Note: the PDK is modified. The flow below ran on ASAP7 with modified .lib files, in which the cells' delays, pin capacitances and power were randomly rescaled. The results are therefore not those of the original ASAP7. The other PDK files (.lef, .gds, wire RC) are unchanged.

==> src/rtl/display_pkg.sv <==
// Shared constants for the 7-segment display path (scan controller and message decoders).
// Latency: n/a (constants and a pure function only).
// Backpressure: n/a.
//
// Contents: digit codes, "all digits off" / "all segments off" values, segment bit
// positions inside the 7-bit {a,b,c,d,e,f,g} bus, and the one-hot active-low enable helper.
package display_pkg;

   // Digit counter codes, {cnt_msb, cnt_lsb}
   localparam logic [1:0] DIG0 = 2'b00;
   localparam logic [1:0] DIG1 = 2'b01;
   localparam logic [1:0] DIG2 = 2'b10;
   localparam logic [1:0] DIG3 = 2'b11;

   // Active-low digit enables: all digits dark
   localparam logic [3:0] DIGIT_OFF = 4'b1111;

   // Active-high segments: all segments dark
   localparam logic [6:0] SEG_BLANK = 7'b0;

   // Segment bit positions; the bus is ordered {a,b,c,d,e,f,g}, a is the MSB
   localparam int SEG_A = 6;
   localparam int SEG_B = 5;
   localparam int SEG_C = 4;
   localparam int SEG_D = 3;
   localparam int SEG_E = 2;
   localparam int SEG_F = 1;
   localparam int SEG_G = 0;

   // Active-low enable for one digit: bit k low selects digit k
   function automatic logic [3:0] digit_enable(input logic [1:0] dig);
      digit_enable = ~(4'b0001 << dig);
   endfunction

endpackage

==> src/rtl/scan_prescaler.sv <==
// Digit-slot prescaler: free-running 0..DIV-1 counter with a wrap pulse and blanking flag.
// Latency: wrap and below_blank are combinational from the count register.
// Backpressure: none; counts every cycle.
//
// Ports:
//   clk, reset    system clock, synchronous active-high reset (count returns to 0)
//   wrap          high in the last cycle of a slot (count == DIV-1)
//   below_blank   high while count < BLANK (blanking part of the slot)
module scan_prescaler #(
   parameter int DIV   = 50000,
   parameter int BLANK = 500
) (
   input  logic clk,
   input  logic reset,
   output logic wrap,
   output logic below_blank
);

   localparam int CW = (DIV > 1) ? $clog2(DIV) : 1;

   logic [CW-1:0] count_q;
   logic [CW-1:0] count_d;

   always_comb begin
      wrap        = (count_q == CW'(DIV - 1));
      below_blank = (count_q < CW'(BLANK));
      count_d     = count_q + CW'(1);
      if (wrap) begin
         count_d = '0;
      end
   end

   always_ff @(posedge clk) begin
      if (reset) begin
         count_q <= '0;
      end else begin
         count_q <= count_d;
      end
   end

endmodule

==> src/rtl/display_scan_controller.sv <==
// Time-multiplexed scan of a 4-digit 7-segment display with per-slot blanking and VL error hold.
// Latency: digit_en/seg_out lag the digit counter and prescaler by one cycle; vl_hold follows vl_in/clear by one cycle.
// Backpressure: none; free-running scan, seg_in is sampled every cycle.
//
// Ports:
//   clk, reset         system clock, synchronous active-high reset
//   seg_in[6:0]        {a..g} from the decoder selected by cnt_msb/cnt_lsb (active-high)
//   vl_in              value-validation error request (level or pulse)
//   clear              any selection active; drops the error hold
//   cnt_msb, cnt_lsb   digit counter to the decoders
//   digit_en[3:0]      active-low digit enables to the pins
//   seg_out[6:0]       registered, blanked segments to the pins
//   frame_done         one-cycle pulse in the first cycle of each frame
//   vl_hold            stretched error, feeds the decoder VL input
module display_scan_controller
   import display_pkg::*;
#(
   parameter int DIV         = 50000,
   parameter int BLANK       = 500,
   parameter int HOLD_FRAMES = 250
) (
   input  logic       clk,
   input  logic       reset,
   input  logic [6:0] seg_in,
   input  logic       vl_in,
   input  logic       clear,
   output logic       cnt_msb,
   output logic       cnt_lsb,
   output logic [3:0] digit_en,
   output logic [6:0] seg_out,
   output logic       frame_done,
   output logic       vl_hold
);

   localparam int HOLD_W = $clog2(HOLD_FRAMES + 1);

   logic              wrap;
   logic              below_blank;

   logic [1:0]        cnt_q,        cnt_d;
   logic [3:0]        digit_en_q,   digit_en_d;
   logic [6:0]        seg_out_q,    seg_out_d;
   logic              frame_done_q, frame_done_d;
   logic              vl_hold_q,    vl_hold_d;
   logic [HOLD_W-1:0] hold_cnt_q,   hold_cnt_d;

   scan_prescaler #(
      .DIV   (DIV),
      .BLANK (BLANK)
   ) u_prescaler (
      .clk         (clk),
      .reset       (reset),
      .wrap        (wrap),
      .below_blank (below_blank)
   );

   // Digit counter and frame marker
   always_comb begin
      cnt_d        = cnt_q;
      frame_done_d = 1'b0;
      if (wrap) begin
         cnt_d = cnt_q + 2'd1;
         // Registered so the pulse lands in the first cycle of the new frame
         // (cnt=00, prescaler=0) rather than the last cycle of the old one.
         frame_done_d = (cnt_q == DIG3);
      end
   end

   // Output stage: dark for the first BLANK cycles of every slot so the previous
   // digit's segments never show on the newly enabled digit.
   always_comb begin
      digit_en_d = DIGIT_OFF;
      seg_out_d  = SEG_BLANK;
      if (!below_blank) begin
         digit_en_d = digit_enable(cnt_q);
         seg_out_d  = seg_in;
      end
   end

   // Error hold: clear beats vl_in, vl_in (re)loads and beats a same-cycle frame
   // decrement, otherwise each frame_done while held consumes one frame.
   always_comb begin
      vl_hold_d  = vl_hold_q;
      hold_cnt_d = hold_cnt_q;
      if (clear) begin
         vl_hold_d  = 1'b0;
         hold_cnt_d = '0;
      end else if (vl_in) begin
         vl_hold_d  = 1'b1;
         hold_cnt_d = HOLD_W'(HOLD_FRAMES);
      end else if (frame_done_q && vl_hold_q) begin
         hold_cnt_d = hold_cnt_q - HOLD_W'(1);
         if (hold_cnt_q == HOLD_W'(1)) begin
            vl_hold_d = 1'b0;
         end
      end
   end

   always_ff @(posedge clk) begin
      if (reset) begin
         cnt_q        <= DIG0;
         digit_en_q   <= DIGIT_OFF;
         seg_out_q    <= SEG_BLANK;
         frame_done_q <= 1'b0;
         vl_hold_q    <= 1'b0;
         hold_cnt_q   <= '0;
      end else begin
         cnt_q        <= cnt_d;
         digit_en_q   <= digit_en_d;
         seg_out_q    <= seg_out_d;
         frame_done_q <= frame_done_d;
         vl_hold_q    <= vl_hold_d;
         hold_cnt_q   <= hold_cnt_d;
      end
   end

   assign cnt_msb    = cnt_q[1];
   assign cnt_lsb    = cnt_q[0];
   assign digit_en   = digit_en_q;
   assign seg_out    = seg_out_q;
   assign frame_done = frame_done_q;
   assign vl_hold    = vl_hold_q;

endmodule

==> config.mk <==
export PLATFORM = asap7
export DESIGN_NAME = display_scan_controller
export DESIGN_NICKNAME = d
export VERILOG_FILES = /design/src/rtl/display_pkg.sv /design/src/rtl/scan_prescaler.sv /design/src/rtl/display_scan_controller.sv
export SDC_FILE = /design/constraint.sdc
export NUM_CORES = 1
export LEC_CHECK = 0
export BUFFER_PORTS_ARGS = -buffer_cell BUFx4_ASAP7_75t_R
export CAP_MARGIN = 20
export CORE_ASPECT_RATIO = 0.8
export CORE_MARGIN = 1
export CORE_UTILIZATION = 57
export CORNER = TC
export CTS_CLUSTER_SIZE = 30
export DETAILED_ROUTE_END_ITERATION = 16
export PLACE_DENSITY = 0.88
export SKIP_CTS_REPAIR_TIMING = 1
export SYNTH_ARGS = -nofsm -noshare
export SYNTH_HDL_FRONTEND = slang
export SYNTH_SLANG_ARGS = --single-unit
export TC_NLDM_LIB_FILES = /design/modified/asap7sc7p5t_AO_RVT_TT_nldm_211120.lib /design/modified/asap7sc7p5t_INVBUF_RVT_TT_nldm_220122.lib /design/modified/asap7sc7p5t_OA_RVT_TT_nldm_211120.lib /design/modified/asap7sc7p5t_SIMPLE_RVT_TT_nldm_211120.lib /design/modified/asap7sc7p5t_SEQ_RVT_TT_nldm_220123.lib
==> constraint.sdc <==
# times in ps, capacitances in fF
create_clock -name clk -period 322 [get_ports clk]
set_input_delay 48.3 -clock clk [delete_from_list [all_inputs] [get_ports clk]]
set_output_delay 48.3 -clock clk [all_outputs]
set_load 0.5 [all_outputs]
==> asap7_excerpts/config.mk <==
# Excerpt of asap7/config.mk
# The design's config.mk overrides what is set with ?=.
export DONT_USE_CELLS          = *x1p*_ASAP7* *xp*_ASAP7*
export DONT_USE_CELLS          += SDF* ICG*
export MIN_ROUTING_LAYER       ?= M2
export MIN_CLK_ROUTING_LAYER   ?= M4
export MAX_ROUTING_LAYER       ?= M7
==> asap7_excerpts/tech.lef <==
# Excerpt of asap7/lef/asap7_tech_1x_201209.lef
LAYER M2
  TYPE ROUTING ;
  DIRECTION HORIZONTAL ;
  WIDTH 0.018 ;
  PITCH 0.045 0.036 ;
END M2
LAYER M3
  TYPE ROUTING ;
  DIRECTION VERTICAL ;
  PITCH 0.036 ;
  WIDTH 0.018 ;
END M3
LAYER M4
  TYPE ROUTING ;
  DIRECTION HORIZONTAL ;
  PITCH 0.048 ;
  WIDTH 0.024 ;
END M4
LAYER M5
  TYPE ROUTING ;
  DIRECTION VERTICAL ;
  PITCH 0.048 ;
  WIDTH 0.024 ;
END M5
LAYER M6
  TYPE ROUTING ;
  DIRECTION HORIZONTAL ;
  PITCH 0.064 ;
  WIDTH 0.032 ;
END M6
LAYER M7
  TYPE ROUTING ;
  DIRECTION VERTICAL ;
  PITCH 0.064 ;
  WIDTH 0.032 ;
  TYPE ROUTING ;
  DIRECTION VERTICAL ;
END M7
# Excerpt of asap7/lef/asap7sc7p5t_28_R_1x_220121a.lef
SITE asap7sc7p5t
  CLASS CORE ;
  SIZE 0.054 BY 0.270 ;
END asap7sc7p5t
==> asap7_excerpts/setRC.tcl <==
# Excerpt of asap7/setRC.tcl
# kohm/um and fF/um, for estimates until the routed wires are extracted.
set_layer_rc -layer M2 -resistance 4.62311E-02 -capacitance 1.84542E-01
set_layer_rc -layer M3 -resistance 3.63251E-02 -capacitance 1.53955E-01
set_layer_rc -layer M4 -resistance 2.03083E-02 -capacitance 1.89434E-01
set_layer_rc -layer M5 -resistance 1.93005E-02 -capacitance 1.71593E-01
set_layer_rc -layer M6 -resistance 1.18619E-02 -capacitance 1.76146E-01
set_layer_rc -layer M7 -resistance 1.25311E-02 -capacitance 1.47030E-01
set_wire_rc -signal -resistance 3.23151E-02 -capacitance 1.73323E-01
set_wire_rc -clock -resistance 5.13971E-02 -capacitance 1.44549E-01
==> asap7_excerpts/modified/cells.lib <==
/* modified .lib (not the original values) */
/* An excerpt, not the whole library; the values are the modified ones that the flow read. Cells:
   for some kinds of gate, the type with the most total area after synthesis of the first run. It
   also covers part of the worst setup path after synthesis of the first run. Delay tables are given
   for some arcs of that path, cut to the rows and columns near its slews and loads. Where several
   tables fit an arc's edges, the slowest sets its delay; tables that set no delay on this path are
   left out. Further tables are examples, with their first few index points only. All files have the
   units and conditions of the first. Everything else is left out. */
/* /design/modified/asap7sc7p5t_AO_RVT_TT_nldm_211120.lib (modified) */
library (asap7sc7p5t_AO_RVT_TT_nldm_211120) {
  delay_model : table_lookup;
  capacitive_load_unit (1,ff);
  leakage_power_unit : "1pW";
  time_unit : "1ps";
  voltage_unit : "1V";
  nom_voltage : 0.7;
  lu_table_template (delay_template_7x7_x1) {
    variable_1 : input_net_transition;
    variable_2 : total_output_net_capacitance;
  }
  cell (AO21x1_ASAP7_75t_R) {
    area : 0.08748;
    leakage_power () {
      value : 165.013;
    }
    pin (Y) {
      direction : output;
      function : "(A1 * A2) + (B)";
      max_capacitance : 46.08;
      timing () {
        related_pin : "A1";
        timing_sense : positive_unate;
        timing_type : combinational;
        cell_rise (delay_template_7x7_x1) {
          index_1 ("5, 10");
          index_2 ("0.72, 1.44");
          values ( \
            "14.9774, 17.917", \
            "15.9726, 18.9108" \
          );
        }
      }
    }
    pin (A1) {
      direction : input;
      capacitance : 0.539344;
    }
    pin (A2) {
      direction : input;
      capacitance : 0.552919;
    }
    pin (B) {
      direction : input;
      capacitance : 0.553615;
    }
  }
}
/* /design/modified/asap7sc7p5t_INVBUF_RVT_TT_nldm_220122.lib (modified) */
library (asap7sc7p5t_INVBUF_RVT_TT_nldm_211120) {
  lu_table_template (delay_template_7x7_x1) {
    variable_1 : input_net_transition;
    variable_2 : total_output_net_capacitance;
  }
  cell (BUFx3_ASAP7_75t_R) {
    area : 0.08748;
    pin (Y) {
      direction : output;
      function : "A";
      max_capacitance : 92.16;
      timing () {
        related_pin : "A";
        timing_sense : positive_unate;
        timing_type : combinational;
        cell_fall (delay_template_7x7_x1) {
          index_1 ("10, 20");
          index_2 ("5.76, 11.52");
          values ( \
            "26.0263, 33.1659", \
            "29.9309, 36.8894" \
          );
        }
      }
    }
    pin (A) {
      direction : input;
      capacitance : 0.724028;
    }
  }
  cell (BUFx6f_ASAP7_75t_R) {
    area : 0.1458;
    leakage_power () {
      value : 544.332;
    }
    pin (Y) {
      direction : output;
      function : "A";
      max_capacitance : 184.32;
    }
    pin (A) {
      direction : input;
      capacitance : 1.3833;
    }
  }
  cell (INVx1_ASAP7_75t_R) {
    area : 0.04374;
    leakage_power () {
      value : 43.9966;
    }
    pin (Y) {
      direction : output;
      function : "!A";
      max_capacitance : 46.08;
      timing () {
        related_pin : "A";
        timing_sense : negative_unate;
        timing_type : combinational;
        cell_rise (delay_template_7x7_x1) {
          index_1 ("5, 10, 20");
          index_2 ("0.72, 1.44");
          values ( \
            "7.66694, 10.9238", \
            "9.65629, 12.8936", \
            "12.8685, 16.9481" \
          );
        }
      }
    }
    pin (A) {
      direction : input;
      capacitance : 0.874098;
    }
  }
}
/* /design/modified/asap7sc7p5t_OA_RVT_TT_nldm_211120.lib (modified) */
library (asap7sc7p5t_OA_RVT_TT_nldm_211120) {
  lu_table_template (delay_template_7x7_x1) {
    variable_1 : input_net_transition;
    variable_2 : total_output_net_capacitance;
  }
  cell (OA21x2_ASAP7_75t_R) {
    area : 0.10206;
    leakage_power () {
      value : 282.737;
    }
    pin (Y) {
      direction : output;
      function : "(A1 * B) + (A2 * B)";
      max_capacitance : 92.16;
      timing () {
        related_pin : "A1";
        timing_sense : positive_unate;
        timing_type : combinational;
        cell_rise (delay_template_7x7_x1) {
          index_1 ("5, 10");
          index_2 ("1.44, 2.88, 5.76");
          values ( \
            "18.7211, 21.9943, 27.6755", \
            "20.0709, 23.3419, 29.0161" \
          );
        }
      }
    }
    pin (A1) {
      direction : input;
      capacitance : 0.748823;
    }
    pin (A2) {
      direction : input;
      capacitance : 0.789603;
    }
    pin (B) {
      direction : input;
      capacitance : 0.773083;
    }
  }
}
/* /design/modified/asap7sc7p5t_SIMPLE_RVT_TT_nldm_211120.lib (modified) */
library (asap7sc7p5t_SIMPLE_RVT_TT_nldm_211120) {
  lu_table_template (delay_template_7x7_x1) {
    variable_1 : input_net_transition;
    variable_2 : total_output_net_capacitance;
  }
  power_lut_template (power_template_7x7_x1) {
    variable_1 : input_transition_time;
    variable_2 : total_output_net_capacitance;
  }
  cell (AND2x2_ASAP7_75t_R) {
    area : 0.08748;
    pin (Y) {
      direction : output;
      function : "(A * B)";
      max_capacitance : 92.16;
      timing () {
        related_pin : "B";
        timing_sense : positive_unate;
        timing_type : combinational;
        cell_rise (delay_template_7x7_x1) {
          index_1 ("5, 10");
          index_2 ("1.44, 2.88");
          values ( \
            "14.5405, 17.2498", \
            "15.7815, 18.4855" \
          );
        }
      }
    }
    pin (A) {
      direction : input;
      capacitance : 0.565491;
    }
    pin (B) {
      direction : input;
      capacitance : 0.615797;
    }
  }
  cell (AND3x1_ASAP7_75t_R) {
    area : 0.08748;
    leakage_power () {
      value : 163.231;
    }
    pin (Y) {
      direction : output;
      function : "(A * B * C)";
      max_capacitance : 46.08;
      internal_power () {
        related_pin : "C";
        rise_power (power_template_7x7_x1) {
          index_1 ("5, 10, 20");
          index_2 ("0.72, 1.44, 2.88");
          values ( \
            "0.0538439, 0.0561926, 0.0587171", \
            "0.0520733, 0.0543144, 0.056854", \
            "0.049463, 0.0514963, 0.0527578" \
          );
        }
      }
    }
    pin (A) {
      direction : input;
      capacitance : 0.690013;
    }
    pin (B) {
      direction : input;
      capacitance : 0.647028;
    }
    pin (C) {
      direction : input;
      capacitance : 0.646179;
    }
  }
  cell (NAND2x1_ASAP7_75t_R) {
    area : 0.08748;
    leakage_power () {
      value : 111.307;
    }
    pin (Y) {
      direction : output;
      function : "(!A) + (!B)";
      max_capacitance : 46.08;
      timing () {
        related_pin : "A";
        timing_sense : negative_unate;
        timing_type : combinational;
        cell_rise (delay_template_7x7_x1) {
          index_1 ("5, 10, 20");
          index_2 ("0.72, 1.44, 2.88");
          values ( \
            "7.26397, 9.33891, 13.386", \
            "8.46475, 10.6078, 14.6413", \
            "11.0255, 13.1281, 17.2117" \
          );
        }
      }
    }
    pin (A) {
      direction : input;
      capacitance : 1.28724;
    }
    pin (B) {
      direction : input;
      capacitance : 1.28743;
    }
  }
  cell (NOR2x1_ASAP7_75t_R) {
    area : 0.08748;
    leakage_power () {
      value : 98.4754;
    }
    pin (Y) {
      direction : output;
      function : "(!A * !B)";
      max_capacitance : 46.08;
      timing () {
        related_pin : "A";
        timing_sense : negative_unate;
        timing_type : combinational;
        cell_rise (delay_template_7x7_x1) {
          index_1 ("5, 10, 20");
          index_2 ("0.72, 1.44");
          values ( \
            "9.11622, 11.872", \
            "10.5931, 13.3707", \
            "12.938, 16.0287" \
          );
        }
      }
    }
    pin (A) {
      direction : input;
      capacitance : 1.24169;
    }
    pin (B) {
      direction : input;
      capacitance : 1.2613;
    }
  }
  cell (OR3x1_ASAP7_75t_R) {
    area : 0.08748;
    leakage_power () {
      value : 157.071;
    }
    pin (Y) {
      direction : output;
      function : "(A) + (B) + (C)";
      max_capacitance : 46.08;
      timing () {
        related_pin : "A";
        timing_sense : positive_unate;
        timing_type : combinational;
        cell_fall (delay_template_7x7_x1) {
          index_1 ("20, 40");
          index_2 ("2.88, 5.76");
          values ( \
            "34.4579, 43.5299", \
            "39.401, 48.4486" \
          );
        }
      }
      internal_power () {
        related_pin : "C";
        rise_power (power_template_7x7_x1) {
          index_1 ("5, 10, 20");
          index_2 ("0.72, 1.44, 2.88");
          values ( \
            "0.0956324, 0.0996336, 0.103086", \
            "0.0921064, 0.0960333, 0.100112", \
            "0.0884364, 0.0915069, 0.0948625" \
          );
        }
      }
    }
    pin (A) {
      direction : input;
      capacitance : 0.579679;
    }
    pin (B) {
      direction : input;
      capacitance : 0.542001;
    }
    pin (C) {
      direction : input;
      capacitance : 0.542281;
    }
  }
  cell (OR4x1_ASAP7_75t_R) {
    area : 0.10206;
    pin (Y) {
      direction : output;
      function : "(A) + (B) + (C) + (D)";
      max_capacitance : 46.08;
      timing () {
        related_pin : "A";
        timing_sense : positive_unate;
        timing_type : combinational;
        cell_fall (delay_template_7x7_x1) {
          index_1 ("20, 40, 80");
          index_2 ("0.72, 1.44, 2.88");
          values ( \
            "30.6896, 34.2789, 40.0732", \
            "35.7343, 39.2982, 45.0471", \
            "43.4217, 47.084, 53.2195" \
          );
        }
      }
    }
    pin (A) {
      direction : input;
      capacitance : 0.584252;
    }
    pin (B) {
      direction : input;
      capacitance : 0.540818;
    }
    pin (C) {
      direction : input;
      capacitance : 0.536821;
    }
    pin (D) {
      direction : input;
      capacitance : 0.555887;
    }
  }
  cell (XNOR2x2_ASAP7_75t_R) {
    area : 0.16038;
    leakage_power () {
      value : 350.075;
    }
    pin (Y) {
      direction : output;
      function : "(A * B) + (!A * !B)";
      max_capacitance : 92.16;
    }
    pin (A) {
      direction : input;
      capacitance : 1.08937;
    }
    pin (B) {
      direction : input;
      capacitance : 1.05319;
    }
  }
  cell (XOR2x2_ASAP7_75t_R) {
    area : 0.16038;
    pin (Y) {
      direction : output;
      function : "(A * !B) + (!A * B)";
      max_capacitance : 92.16;
      timing () {
        related_pin : "B";
        timing_sense : negative_unate;
        timing_type : combinational;
        when : "A";
        cell_rise (delay_template_7x7_x1) {
          index_1 ("20, 40, 80");
          index_2 ("1.44, 2.88");
          values ( \
            "35.475, 39.0377", \
            "40.9988, 44.6233", \
            "48.8815, 52.4422" \
          );
        }
      }
    }
    pin (A) {
      direction : input;
      capacitance : 1.03134;
    }
    pin (B) {
      direction : input;
      capacitance : 1.08867;
    }
  }
}
/* /design/modified/asap7sc7p5t_SEQ_RVT_TT_nldm_220123.lib (modified) */
library (asap7sc7p5t_SEQ_RVT_TT_nldm_220123) {
  lu_table_template (delay_template_7x7) {
    variable_1 : input_net_transition;
    variable_2 : total_output_net_capacitance;
  }
  power_lut_template (passive_power_template_7x1) {
    variable_1 : input_transition_time;
  }
  cell (DFFHQNx1_ASAP7_75t_R) {
    area : 0.2916;
    leakage_power () {
      value : 211.358;
    }
    pin (QN) {
      direction : output;
      function : "IQN";
      max_capacitance : 46.08;
      timing () {
        related_pin : "CLK";
        timing_sense : non_unate;
        timing_type : rising_edge;
        cell_fall (delay_template_7x7) {
          index_1 ("5, 10");
          index_2 ("2.88, 5.76");
          values ( \
            "68.9655, 83.5043", \
            "70.9992, 85.5385" \
          );
        }
      }
    }
    pin (CLK) {
      direction : input;
      capacitance : 0.507968;
      internal_power () {
        when : "(!D * !QN)";
        fall_power (passive_power_template_7x1) {
          index_1 ("5, 10");
          values ( \
            "0.327087, 0.325131" \
          );
        }
      }
    }
    pin (D) {
      direction : input;
      capacitance : 0.59794;
    }
    ff (IQN,IQNN) {
      clocked_on : "CLK";
      next_state : "!D";
    }
  }
}
Results with the modified .lib:
Yosys cells after proc, flatten, opt, wreduce, memory -nomap -nowiden
Index checks and enable logic that the tools add are counted. Widths: inputs -> output; s select.

Bits in latches: 0. Word-level logic and storage cells: 32. Flip-flop bits (word level): 39. Memory bits (writable): 0. Memory bits (read-only): 0. Output and inout bits: 15. Memories: 0.

Shifts and indexed selects: 1. Add/sub/neg operators: 3. $mul: 0. Divide/modulo/power cells: 0. Mux-type cells: 5. Reduce and logical (&&, ||, !) cells: 9. $lt $le $gt $ge: 1. Bitwise operators: 2. Equality and inequality tests: 3.

Operator list (number): $add 16x1->16 const B (1); $eq 16x16->1 const B (1); $lt 16x9->1 const B (1); $mux 8 (2); $eq 8x1->1 const B (1); $reduce_or 2->1 (4); $sub 8x1->8 const B (1); $not 4->4 (1); $reduce_bool 2->1 (2); $shl 1x2->4 const A (1); $mux 1 (3); $reduce_or 3->1 (1); $add 2x1->2 const B (1); $eq 2x2->1 const B (1); $reduce_and 2->1 (1); $logic_and 1x1->1 (1); $not 1->1 (1).

Depth between registers and ports, before layout
Gate-level depths: netlist of the first run.

Depth after elaboration: 4. Mapped depth: 6. Gate-level depth less buffers: 4.

Modules after synthesis
Synthesis of the first run repeated with hierarchy kept, for this count alone.

Cell total of the unflattened synthesis: 179. Area, all modules: 24.422 um^2.

By module, submodules not included: display_scan_controller (area an instance 13.107 um^2, cells an instance 95, seq. area each 6.707 um^2, times used 1); scan_prescaler (area an instance 11.314 um^2, cells an instance 84, seq. area each 4.666 um^2, times used 1).

Worst setup path before layout of the first run
Ideal clock, no wire load.

Path kind: register to register. Start point: reg u_prescaler.count_q[0]. End point: reg u_prescaler.count_q[12]. Arrival: 231.9 ps. Path slack: 74.5 ps. Cell stages (with the launch flop): 6. Path through: DFFHQNx1 -> OR4x1 -> BUFx3 -> OR3x1 -> XOR2x2 -> AND2x2.

Longest elaborated chain between the ends: 2. Elaborated cells on any way between the ends: 3.

Ends and longest elaborated chain: start: declaration (line scan_prescaler.sv:21) `logic [CW-1:0] count_q;`; start signal: assignment (line scan_prescaler.sv:37) `count_q <= count_d;`; branches (longest 2 deep; another with $add 16x1->16).

Several ways; the timed one is not identified. A chain may end at the register's enable or synchronous reset.

Worst setup path in the final report of the first run
Start point: reg u_prescaler.count_q[0]. End point: reg u_prescaler.count_q[13].

The elaborated chain is that of the path after synthesis.

The excerpt's cells in the synthesized netlist of the first run
Cells by type: DFFHQNx1 (number 39, area 11.372 um^2); AND3x1 (number 16, area 1.400 um^2); AND2x2 (number 15, area 1.312 um^2); OR3x1 (number 11, area 0.962 um^2); INVx1 (number 21, area 0.919 um^2); NAND2x1 (number 10, area 0.875 um^2); XNOR2x2 (number 5, area 0.802 um^2); OA21x2 (number 7, area 0.714 um^2); XOR2x2 (number 4, area 0.642 um^2); OR4x1 (number 6, area 0.612 um^2); NOR2x1 (number 6, area 0.525 um^2); AO21x1 (number 4, area 0.350 um^2); BUFx6f (number 2, area 0.292 um^2); BUFx3 (number 2, area 0.175 um^2); other types (11) (number 30, area 3.455 um^2); all cells (number 178, area 24.407 um^2).

Slew, load and delay along the worst setup path after synthesis of the first run
Ideal clock, no wire load.

Path kind: register to register. Launch clock arrival: 0.0 ps.

Arc by arc: DFFHQNx1 (pins CLK -> QN, transitions rise -> fall, slew at the input 0.0 ps, fanout 5, load 4.22 fF, arc delay 73.7 ps, arrival at the output 73.7 ps); OR4x1 (pins A -> Y, transitions fall -> fall, slew at the input 50.8 ps, fanout 3, load 1.77 fF, arc delay 42.7 ps, arrival at the output 116.4 ps); BUFx3 (pins A -> Y, transitions fall -> fall, slew at the input 19.3 ps, fanout 10, load 7.28 fF, arc delay 31.5 ps, arrival at the output 147.9 ps); OR3x1 (pins A -> Y, transitions fall -> fall, slew at the input 22.3 ps, fanout 3, load 3.00 fF, arc delay 35.4 ps, arrival at the output 183.4 ps); XOR2x2 (pins B -> Y, transitions fall -> rise, slew at the input 23.7 ps, fanout 1, load 0.62 fF, arc delay 34.5 ps, arrival at the output 217.8 ps); AND2x2 (pins B -> Y, transitions rise -> rise, slew at the input 9.6 ps, fanout 1, load 0.60 fF, arc delay 14.1 ps, arrival at the output 231.9 ps).

Arrival: 231.9 ps. Required time: 306.4 ps. Path slack: 74.5 ps.

Results with the modified .lib:
==> metrics.md, run 1 <==
| Metric | Value |
|---|---|
| CTS max path bufs | 2 |
| Post-route minimum period | 276 ps |
| CORE AREA | 41.3 um2 |
| CTS tree | done |
| Setup WS post-layout | 46.0 ps |
| Outcome | finished, final reports clean |
| Die Wd | 9.32 um |
| WP data arrival | 340 ps |
| I/O pin count | 26 |
| Layout Area Growth over Synthesis | 18.6% |
| Post-place setup slack | 50.0 ps |
| Cells after DPL | 241 |
| Compound-Gate Fraction of Synth Area | 11.1% |
| Clock Latency Late Sink | 61 ps |
| Critical path capture point type | flop |
| Rows | 21 |
| Via-to-Cell Ratio | 6.44 |
| Post-route ant nets | 0 |
| Kind of critical path | reg2reg |
| Vias post-DR | 1649 |
| Die ar. | 73.2 um2 |
| Synthesized area per cell | 0.137 um2 |
| Post-Syn Area | 24.4 um2 |
| Top_reg_cell synth | DFFHQNx1 |
| Slew margin rel. | 74.0% |
| #FFs+latches synth | 39 |
| Max cap viols | 0 |
| Min-Delay Path Class | in2reg |
| Final period util | 85.7% |
| Cell Count, Final, Fillers Out | 256 |
| Post-synthesis sequential area ratio | 46.6% |
| Antenna diodes | 0 |
| Main combinational cell family by area after synthesis | simple AND/OR/NAND/NOR gates |
| Count of input and output buffers | 25 |
| Die Height | 7.85 um |
| Max-slew violation count | 0 |
| First-pass iteration count of the detailed router | 3 |
| Grt total ovfl | 0 |
| Adder and majority gate portion of the synthesized area | 0% |
| Post-synth top area cell | DFFHQNx1 |
| First-pass GRT wire length | 668 um |
| Multi-input logic area | 11.6 um2 |
| CTS Buf Count | 5 |
| Critical Path Fanout Max | 14 |
| FF+latch area | 11.4 um2 |
| Simple-gate portion of the synthesized area | 30.5% |
| Worst setup SP type | flop |
| Peak VDD IR | 2.26 mV |
| Syn nets | 189 |
| Setup TNS Final | 0 ps |
| Setup violators final | 0 |
| Final net count | 224 |
| Worst endpoint required time | 385 ps |
| Pleak | 35.8 nW |
| Gpl congestion | 0.518 |
| Ys Warns | 1 |
| Worst Max-Slew Pin Slew | 83.2 ps |
| Most frequent cells in the layout | 39 x DFFHQNx1, 25 x BUFx4, 21 x INVx1 |
| Async S/R FF share, synth | 0% |
| Initial Utilization | 59.0% |
| Xor/xnor share of the synthesized area | 5.91% |
| Drt drc | 0 |
| Final Hold Vio Count | 0 |
| Power per cell area | 6240 nW/um2 |
| Library cells used by synthesis | 25 |
| Number of global-route vias before repair | 1568 |
| Post-DR wirelength/cell | 1.57 um |
| Largest cells by area after synthesis | DFFHQNx1 47%, AND3x1 5.7%, AND2x2 5.4% |
| Clock sinks | 39 |
| Share of cells above drive strength 1 | 38.8% |
| Most common cell after layout, fill and taps aside | DFFHQNx1 |
| Gate count of the mapped netlist | 178 |
| Total GRT Usage | 7.22% |
| Largest net degree at the start of global routing | 15 |
| Number of fill cells | 191 |
| Final core occ | 70.1% |
| Share of the synthesized area in the top cell type | 46.6% |
| Unrepaired setup endpoints after global routing | no |
| Reg clk slew, reported paths | 43 ps |
| CTS root buf | BUFx2 |
| H-tree Lvls | 2 |
| Tot Pwr | 181 uW |
| Skew final | 6.00 ps |
| Routed WL | 402 um |
| Dpl hpwl | 304 um |
| Initial DRC count | 32 |
| F_max | 3620 MHz |
[stage by stage]
step                      hold WS (ps)  area, um2
final                             4.29       29.0
after global routing              1.70       29.0
after CTS                        -1.74       28.4
after detailed placement          71.6       27.7
after global placement            70.1       27.7
after floorplan                   49.4       24.4
[worst max-delay path, stage by stage (launching register included)]
cell and delay, ps:
DFFHQNx1 91, OR4x1 70, OR2x2 36, OA21x2 38, OA211x2 43
[registers in the layout, indices dropped and copies added, names as in the netlist]
signal	flops
cnt_q	2
digit_en	4
frame_done	1
hold_cnt_q	8
seg_out	7
u_prescaler.count_q	16
vl_hold	1
[metal layers]
layer	vias up	GRT usage (%)	wire length [um]
M6	0	0	0
M5	0	3.18	14
M1	679	-	-
M7	-	0	0
M4	16	2.56	32
M3	78	14.3	197
M2	876	15.5	156
[Yosys cell counts (4+ instances only)]
| cell type | count |
|---|---|
| XOR2x2 | 4 |
| OAI21x1 | 6 |
| OR4x1 | 6 |
| DFFHQNx1 | 39 |
| INVx1 | 21 |
| NAND2x1 | 10 |
| NOR2x1 | 6 |
| OR3x1 | 11 |
| AND2x2 | 15 |
| OA21x2 | 7 |
| OA211x2 | 4 |
| AND5x1 | 5 |
| AO21x1 | 4 |
| XNOR2x2 | 5 |
| AND3x1 | 16 |
[power by group]
group	total (mW)	leakage (nW)	internal [mW]	switching (mW)
sequential	0.0853	7.87	0.0822	0.00309
clock	0.0818	0.994	0.0285	0.0533
combinational	0.0136	26.9	0.00737	0.00624
total	0.181	35.8	0.118	0.0627
[layout make-up]
cell class              instances  share of cell area, %
inverters                      21                   3.17
flip-flops and latches         39                   39.3
multi-input cells             113                   40.0
clock buffers                   6                   1.96
clock inverters                 2                  0.504
repair buffers                 33                   10.9
well taps                      42                   4.23
[logic make-up (layout without fill, tap and decap cells)]
family          count (synthesis)  count (layout)
buf+inv                        26              62
compound gates                 24              24
flops                          39              39
simple gates                   80              80
xor+xnor                        9               9
[final timing paths]
kind	start	end	slack, ps	cells after the start
worst max-delay path	u_prescaler.count_q[0]	u_prescaler.count_q[13]	46	4
worst max register to register	u_prescaler.count_q[0]	u_prescaler.count_q[13]	46	4
worst min-delay path	clear	hold_cnt_q[2]	4	3
worst min register to register	u_prescaler.count_q[3]	u_prescaler.count_q[3]	70	2
(Power assumes the default switching activity.)
==> run 2, diff against run 1 <==
==> constraint.sdc (replaced) <==
# times in ps, capacitances in fF
create_clock -name clk -period 322 [get_ports clk]
set_input_delay 32.2 -clock clk [delete_from_list [all_inputs] [get_ports clk]]
set_output_delay 32.2 -clock clk [all_outputs]
set_load 0.5 [all_outputs]
Results with the modified .lib:
==> metrics.md, run 2 (synthesized netlist as in run 1, its figures left out) <==
| Metric | Value |
|---|---|
| Outcome | finished, final reports clean (unchanged) |
| CP endpoint | u_prescaler.count_q[13] (unchanged) |
| Reg clk slew, reported paths | 43 ps (about the same) |
| Routed WL | 413 um (was 402 um) |
| Worst setup SP type | flop (unchanged) |
| CTS root buf | BUFx2 (unchanged) |
| P_int | 119 uW (was 118 uW) |
| Worst Max-Slew Pin Slew | 85.4 ps (was 83.2 ps) |
| Skew final | 6.75 ps (was 6.00 ps) |
| Grt total ovfl | 0 (unchanged) |
| CTS max path bufs | 2 (unchanged) |
| Final Hold Vio Count | 0 (unchanged) |
| H-tree Lvls | 2 (unchanged) |
| CP max-delay cell | DFFHQNx1 (unchanged) |
| Die Wd | 9.32 um (unchanged) |
| Instance count on the critical path | 4 (unchanged) |
| Post-route ant nets | 0 (unchanged) |
| Clock Latency Late Sink | 62 ps (was 61 ps) |
| Dpl hpwl | 304 um (unchanged) |
| Delay of the slowest critical-path stage | 90 ps (was 91 ps) |
| Critical R2R Launch | u_prescaler.count_q[0] (unchanged) |
| Max cap viols | 0 (unchanged) |
| Gpl congestion | 0.518 (unchanged) |
| Most frequent cells in the layout | 39 x DFFHQNx1, 25 x BUFx4, 22 x BUFx2 (was 39 x DFFHQNx1, 25 x BUFx4, 21 x INVx1) |
| Min-Delay Path Class | in2reg (unchanged) |
| Initial DRC count | 23 (was 32) |
| Kind of critical path | reg2reg (unchanged) |
| CTS Buf Count | 5 (unchanged) |
| Max-slew violation count | 0 (unchanged) |
| Initial Utilization | 59.0% (unchanged) |
| Most flops, register | u_prescaler.count_q (unchanged) |
| CORE AREA | 41.3 um2 (unchanged) |
| Clock sinks | 39 (unchanged) |
| Largest register FFs | 16 (unchanged) |
| Via-to-Cell Ratio | 6.48 (was 6.44) |
| Power per cell area | 6150 nW/um2 (was 6240 nW/um2) |
| First-pass GRT wire length | 668 um (unchanged) |
| CTS tree | done (unchanged) |
| Post-DR wirelength/cell | 1.55 um (was 1.57 um) |
| Worst endpoint required time | 386 ps (was 385 ps) |
| Clock share of power | 44.7% (was 45.3%) |
| Vias post-DR | 1724 (was 1649) |
| Total GRT Usage | 7.22% (unchanged) |
| Critical Path, Cell by Cell | OR4x1, OR2x2, OA21x2, OA211x2 (unchanged) |
| Final net count | 234 (was 224) |
| Final period util | 85.5% (was 85.7%) |
| First-pass iteration count of the detailed router | 3 (unchanged) |
| Reg2reg end | u_prescaler.count_q[13] (unchanged) |
| I/O pin count | 26 (unchanged) |
| Sw Ratio | 34.6% (was 34.7%) |
| Crit path buf inv count | 0 (unchanged) |
| Largest net degree at the start of global routing | 15 (unchanged) |
| Antenna diodes | 0 (unchanged) |
| Layout Area Growth over Synthesis | 21.6% (was 18.6%) |
| Count of input and output buffers | 25 (unchanged) |
| Drt drc | 0 (unchanged) |
| Reg2reg setup slack | 47 ps (was 46 ps) |
| Setup TNS Final | 0 ps (unchanged) |
| Rows | 21 (unchanged) |
| Flop pwr share | 46.7% (was 47.2%) |
| Post-route minimum period | 275 ps (was 276 ps) |
| R2R cell count | 4 (unchanged) |
| Combinational Power Share | 8.5% (was 7.5%) |
| Peak VDD IR | 2.27 mV (was 2.26 mV) |
| Die Height | 7.85 um (unchanged) |
| Most common cell after layout, fill and taps aside | DFFHQNx1 (unchanged) |
| Slew margin rel. | 73.3% (was 74.0%) |
| Number of global-route vias before repair | 1568 (unchanged) |
| F_max | 3630 MHz (was 3620 MHz) |
| Unrepaired setup endpoints after global routing | no (unchanged) |
| Die ar. | 73.2 um2 (unchanged) |
| Pleak | 36.8 nW (was 35.8 nW) |
| WP data arrival | 340 ps (about the same) |
| Top delay family on crit path | simple AND/OR/NAND/NOR gates (unchanged) |
| Design Area, Final | 29.7 um2 (was 29.0 um2) |
| Share of cells above drive strength 1 | 41.5% (was 38.8%) |
| P_sw | 63.1 uW (was 62.7 uW) |
| Worst Setup SP | u_prescaler.count_q[0] (unchanged) |
| Critical Path Fanout Max | 14 (unchanged) |
| Setup violators final | 0 (unchanged) |
| Critical path capture point type | flop (unchanged) |
| Placed inst area | 27.7 um2 (unchanged) |
## run 2: changes by cell type in the layout (fill, tap and decap cells not counted), sizes merged
cell	delta
BUF	+10
## run 2: how the worst min path moves through the flow
stage / startpoint / endpoint / slack (ps) / cells past startpoint
3_3_place_gp: seg_in[1] / seg_out[1] / 59 / 2
2_1_floorplan: seg_in[0] / seg_out[0] / 33 / 1
4_1_cts: seg_in[0] / seg_out[0] / -18 / 2
6_report: reset / cnt_q[1] / 10 / 3
5_1_grt: reset / cnt_q[0] / 7 / 3
3_5_place_dp: seg_in[0] / seg_out[0] / 59 / 2
## run 2: layout make-up
cell class	count	area [um2]
Clock buffer	6	0.569
Sequential cell	39	11.4
Multi-Input combinational cell	113	11.6
Fill cell	181	11.6
Timing Repair Buffer	43	3.88
Inverter	21	0.919
Clock inverter	2	0.146
Tap cell	42	1.22
## run 2: power groups by stage
stage | logic (mW) | registers [mW] | clock network, mW
floorplan | 0.00820 | 0.0887 | 0
global placement | 0.0120 | 0.0888 | 0
detailed placement | 0.0122 | 0.0891 | 0
CTS | 0.0122 | 0.0853 | 0.0823
global route | 0.0164 | 0.0855 | 0.0861
finish | 0.0155 | 0.0853 | 0.0816
## run 2: layer usage
metal | wire (um) | vias to the layer above | share of wire [%] | global-route usage, %
M7 | 0 | - | 0 | 0
M6 | 0 | 0 | 0 | 0
M5 | 12 | 0 | 2.9 | 3.18
M4 | 42 | 19 | 10 | 2.56
M3 | 203 | 101 | 49 | 14.3
M2 | 154 | 905 | 37 | 15.5
M1 | - | 699 | - | -
## run 2: metrics by stage
stage	cells	hold slack (ps)	setup slack, ps	util (%)	power, mW
final	266	9.94	46.8	71.8	0.182
after global routing	266	6.70	37.7	71.8	0.188
after CTS	249	-17.8	44.8	68.8	0.180
after detailed placement	241	59.0	50.0	67.1	0.101
after global placement	241	58.9	55.8	67.1	0.101
after floorplan	178	33.3	74.5	-	0.0969
## run 2: worst reg2reg max path: stages (launching register included)
cell      delay [ps]
DFFHQNx1          90
OR4x1             71
OR2x2             37
OA21x2            38
OA211x2           44
==> run 3, diff against run 2 <==
- CORE_UTILIZATION: 57 -> 61
- PLACE_DENSITY: 0.88 -> 0.92
- clock period: 322 -> 330 ps (I/O delays scaled with it)
Results with the modified .lib:
==> metrics.md, run 3 (synthesized netlist as in run 1, its figures left out) <==
| Metric | Value |
|---|---|
| Outcome | finished, final reports clean (unchanged) |
| Critical Path, Cell by Cell | OR4x1, OR2x2, OA21x2, OA211x2 (unchanged) |
| Worst Max-Slew Pin Slew | 83.8 ps (was 85.4 ps) |
| Peak VDD IR | 2.05 mV (was 2.27 mV) |
| Worst endpoint required time | 390 ps (was 386 ps) |
| Final net count | 233 (was 234) |
| Critical path capture point type | flop (unchanged) |
| Setup TNS Final | 0 ps (unchanged) |
| Dpl hpwl | 295 um (was 304 um) |
| F_max | 3650 MHz (was 3630 MHz) |
| WP data arrival | 334 ps (was 340 ps) |
| Number of global-route vias before repair | 1514 (was 1568) |
| Post-DR wirelength/cell | 1.61 um (was 1.55 um) |
| CTS max path bufs | 2 (unchanged) |
| Cell Count, Final, Fillers Out | 263 (was 266) |
| First-pass GRT wire length | 647 um (was 668 um) |
| Tot Pwr | 164 uW (was 182 uW) |
| Hold Path Stages | 3 (unchanged) |
| R2R cell count | 4 (unchanged) |
| Pleak | 36.1 nW (was 36.8 nW) |
| Most flops, register | u_prescaler.count_q (unchanged) |
| Final period util | 83.0% (was 85.5%) |
| CTS root buf | BUFx2 (unchanged) |
| Most common cell after layout, fill and taps aside | DFFHQNx1 (unchanged) |
| Delay of the slowest critical-path stage | 89 ps (was 90 ps) |
| CP max-delay cell | DFFHQNx1 (unchanged) |
| Die ar. | 69.5 um2 (was 73.2 um2) |
| Clock sinks | 39 (unchanged) |
| Reg2reg end | u_prescaler.count_q[14] (was u_prescaler.count_q[13]) |
| Die Height | 7.66 um (was 7.85 um) |
| CP endpoint | u_prescaler.count_q[14] (was u_prescaler.count_q[13]) |
| Setup WS post-layout | 56.1 ps (was 46.8 ps) |
| Cells after DPL | 238 (was 241) |
| Reg2reg setup slack | 56 ps (was 47 ps) |
| Layout Area Growth over Synthesis | 20.4% (was 21.6%) |
| Via-to-Cell Ratio | 6.57 (was 6.48) |
| Setup violators final | 0 (unchanged) |
| Critical Path Fanout Max | 14 (unchanged) |
| Number of fill cells | 158 (was 181) |
| Max cap viols | 0 (unchanged) |
| Largest net degree at the start of global routing | 15 (unchanged) |
| Reg clk slew, reported paths | 40 ps (was 43 ps) |
| Multi-input logic area | 11.6 um2 (unchanged) |
| Die Wd | 9.07 um (was 9.32 um) |
| Max-slew violation count | 0 (unchanged) |
| Instance count on the critical path | 4 (unchanged) |
| Slew margin rel. | 73.8% (was 73.3%) |
| H-tree Lvls | 2 (unchanged) |
| Vias post-DR | 1727 (was 1724) |
| Post-place setup slack | 58.4 ps (was 50.0 ps) |
| Drt drc | 0 (unchanged) |
| Unrepaired setup endpoints after global routing | no (unchanged) |
| Post-route minimum period | 274 ps (was 275 ps) |
| Post-route ant nets | 0 (unchanged) |
| Largest register FFs | 16 (unchanged) |
| Worst setup SP type | flop (unchanged) |
| Antenna diodes | 0 (unchanged) |
| Share of cells above drive strength 1 | 41.3% (was 41.5%) |
| Min-Delay Path Class | in2reg (unchanged) |
| Final Hold Vio Count | 0 (unchanged) |
| FF+latch area | 11.4 um2 (unchanged) |
| Worst Setup SP | u_prescaler.count_q[0] (unchanged) |
| CTS tree | done (unchanged) |
| Kind of critical path | reg2reg (unchanged) |
| Total GRT Usage | 7.48% (was 7.22%) |
| Gpl congestion | 0.492 (was 0.518) |
| I/O pin count | 26 (unchanged) |
| Clock Latency Late Sink | 60 ps (was 62 ps) |
| Crit path buf inv count | 0 (unchanged) |
| Final hold slack | 8.90 ps (was 9.94 ps) |
| Rows | 20 (was 21) |
| Count of input and output buffers | 25 (unchanged) |
| Routed WL | 423 um (was 413 um) |
| Initial DRC count | 18 (was 23) |
| Skew final | 7.05 ps (was 6.75 ps) |
| First-pass iteration count of the detailed router | 2 (was 3) |
| Critical R2R Launch | u_prescaler.count_q[0] (unchanged) |
| Top delay family on crit path | simple AND/OR/NAND/NOR gates (unchanged) |
| Grt total ovfl | 0 (unchanged) |
| CORE AREA | 37.9 um2 (was 41.3 um2) |
| CTS Buf Count | 5 (unchanged) |
| Initial Utilization | 64.4% (was 59.0%) |
| Power per cell area | 5570 nW/um2 (was 6150 nW/um2) |
| Most frequent cells in the layout | 39 x DFFHQNx1, 25 x BUFx4, 23 x BUFx2 (was 39 x DFFHQNx1, 25 x BUFx4, 22 x BUFx2) |
## run 3: cell count changes in the layout (fill, tap and decap cells not counted), sizes merged
| cell | delta |
|---|---|
| BUF | -1 |
## run 3: worst min path at each step
stage / start / endpoint / slack, ps
CTS: seg_in[6] / seg_out[6] / -16
global route: reset / cnt_q[0] / 6
detailed placement: seg_in[6] / seg_out[6] / 60
global placement: seg_in[5] / seg_out[5] / 60
floorplan: seg_in[0] / seg_out[0] / 34
finish: reset / cnt_q[0] / 9
## run 3: metrics by stage
| stage | utilization (%) | cell area (um2) |
|---|---|---|
| finish | 77.5 | 29.4 |
| global route | 77.5 | 29.4 |
| CTS | 74.2 | 28.1 |
| detailed placement | 72.8 | 27.6 |
| global placement | 72.8 | 27.6 |
| floorplan | - | 24.4 |
## run 3: metal layers
layer	global-route usage [%]	wire [um]
M6	0	0
M4	2.82	47
M2	17.1	153
M5	3.33	14
M7	0	0
M3	13.7	207
## run 3: where the power goes
group / internal [mW] / switching [mW] / total [mW]
registers: 0.0802 / 0.00296 / 0.0832
logic: 0.00854 / 0.00676 / 0.0153
clock network: 0.0182 / 0.0469 / 0.0650
## run 3: final cells by class
type,instances,area share (%)
flip-flops and latches,39,38.7
well taps,40,3.97
multi-input cells,113,39.4
inverters,21,3.13
clock buffers,6,1.49
repair buffers,42,12.9
clock inverters,2,0.397
## run 3: worst register-to-register path, stage by stage, from the launching register on
cell and delay (ps):
DFFHQNx1 89, OR4x1 69, OR2x2 37, OA21x2 38
OA211x2 44
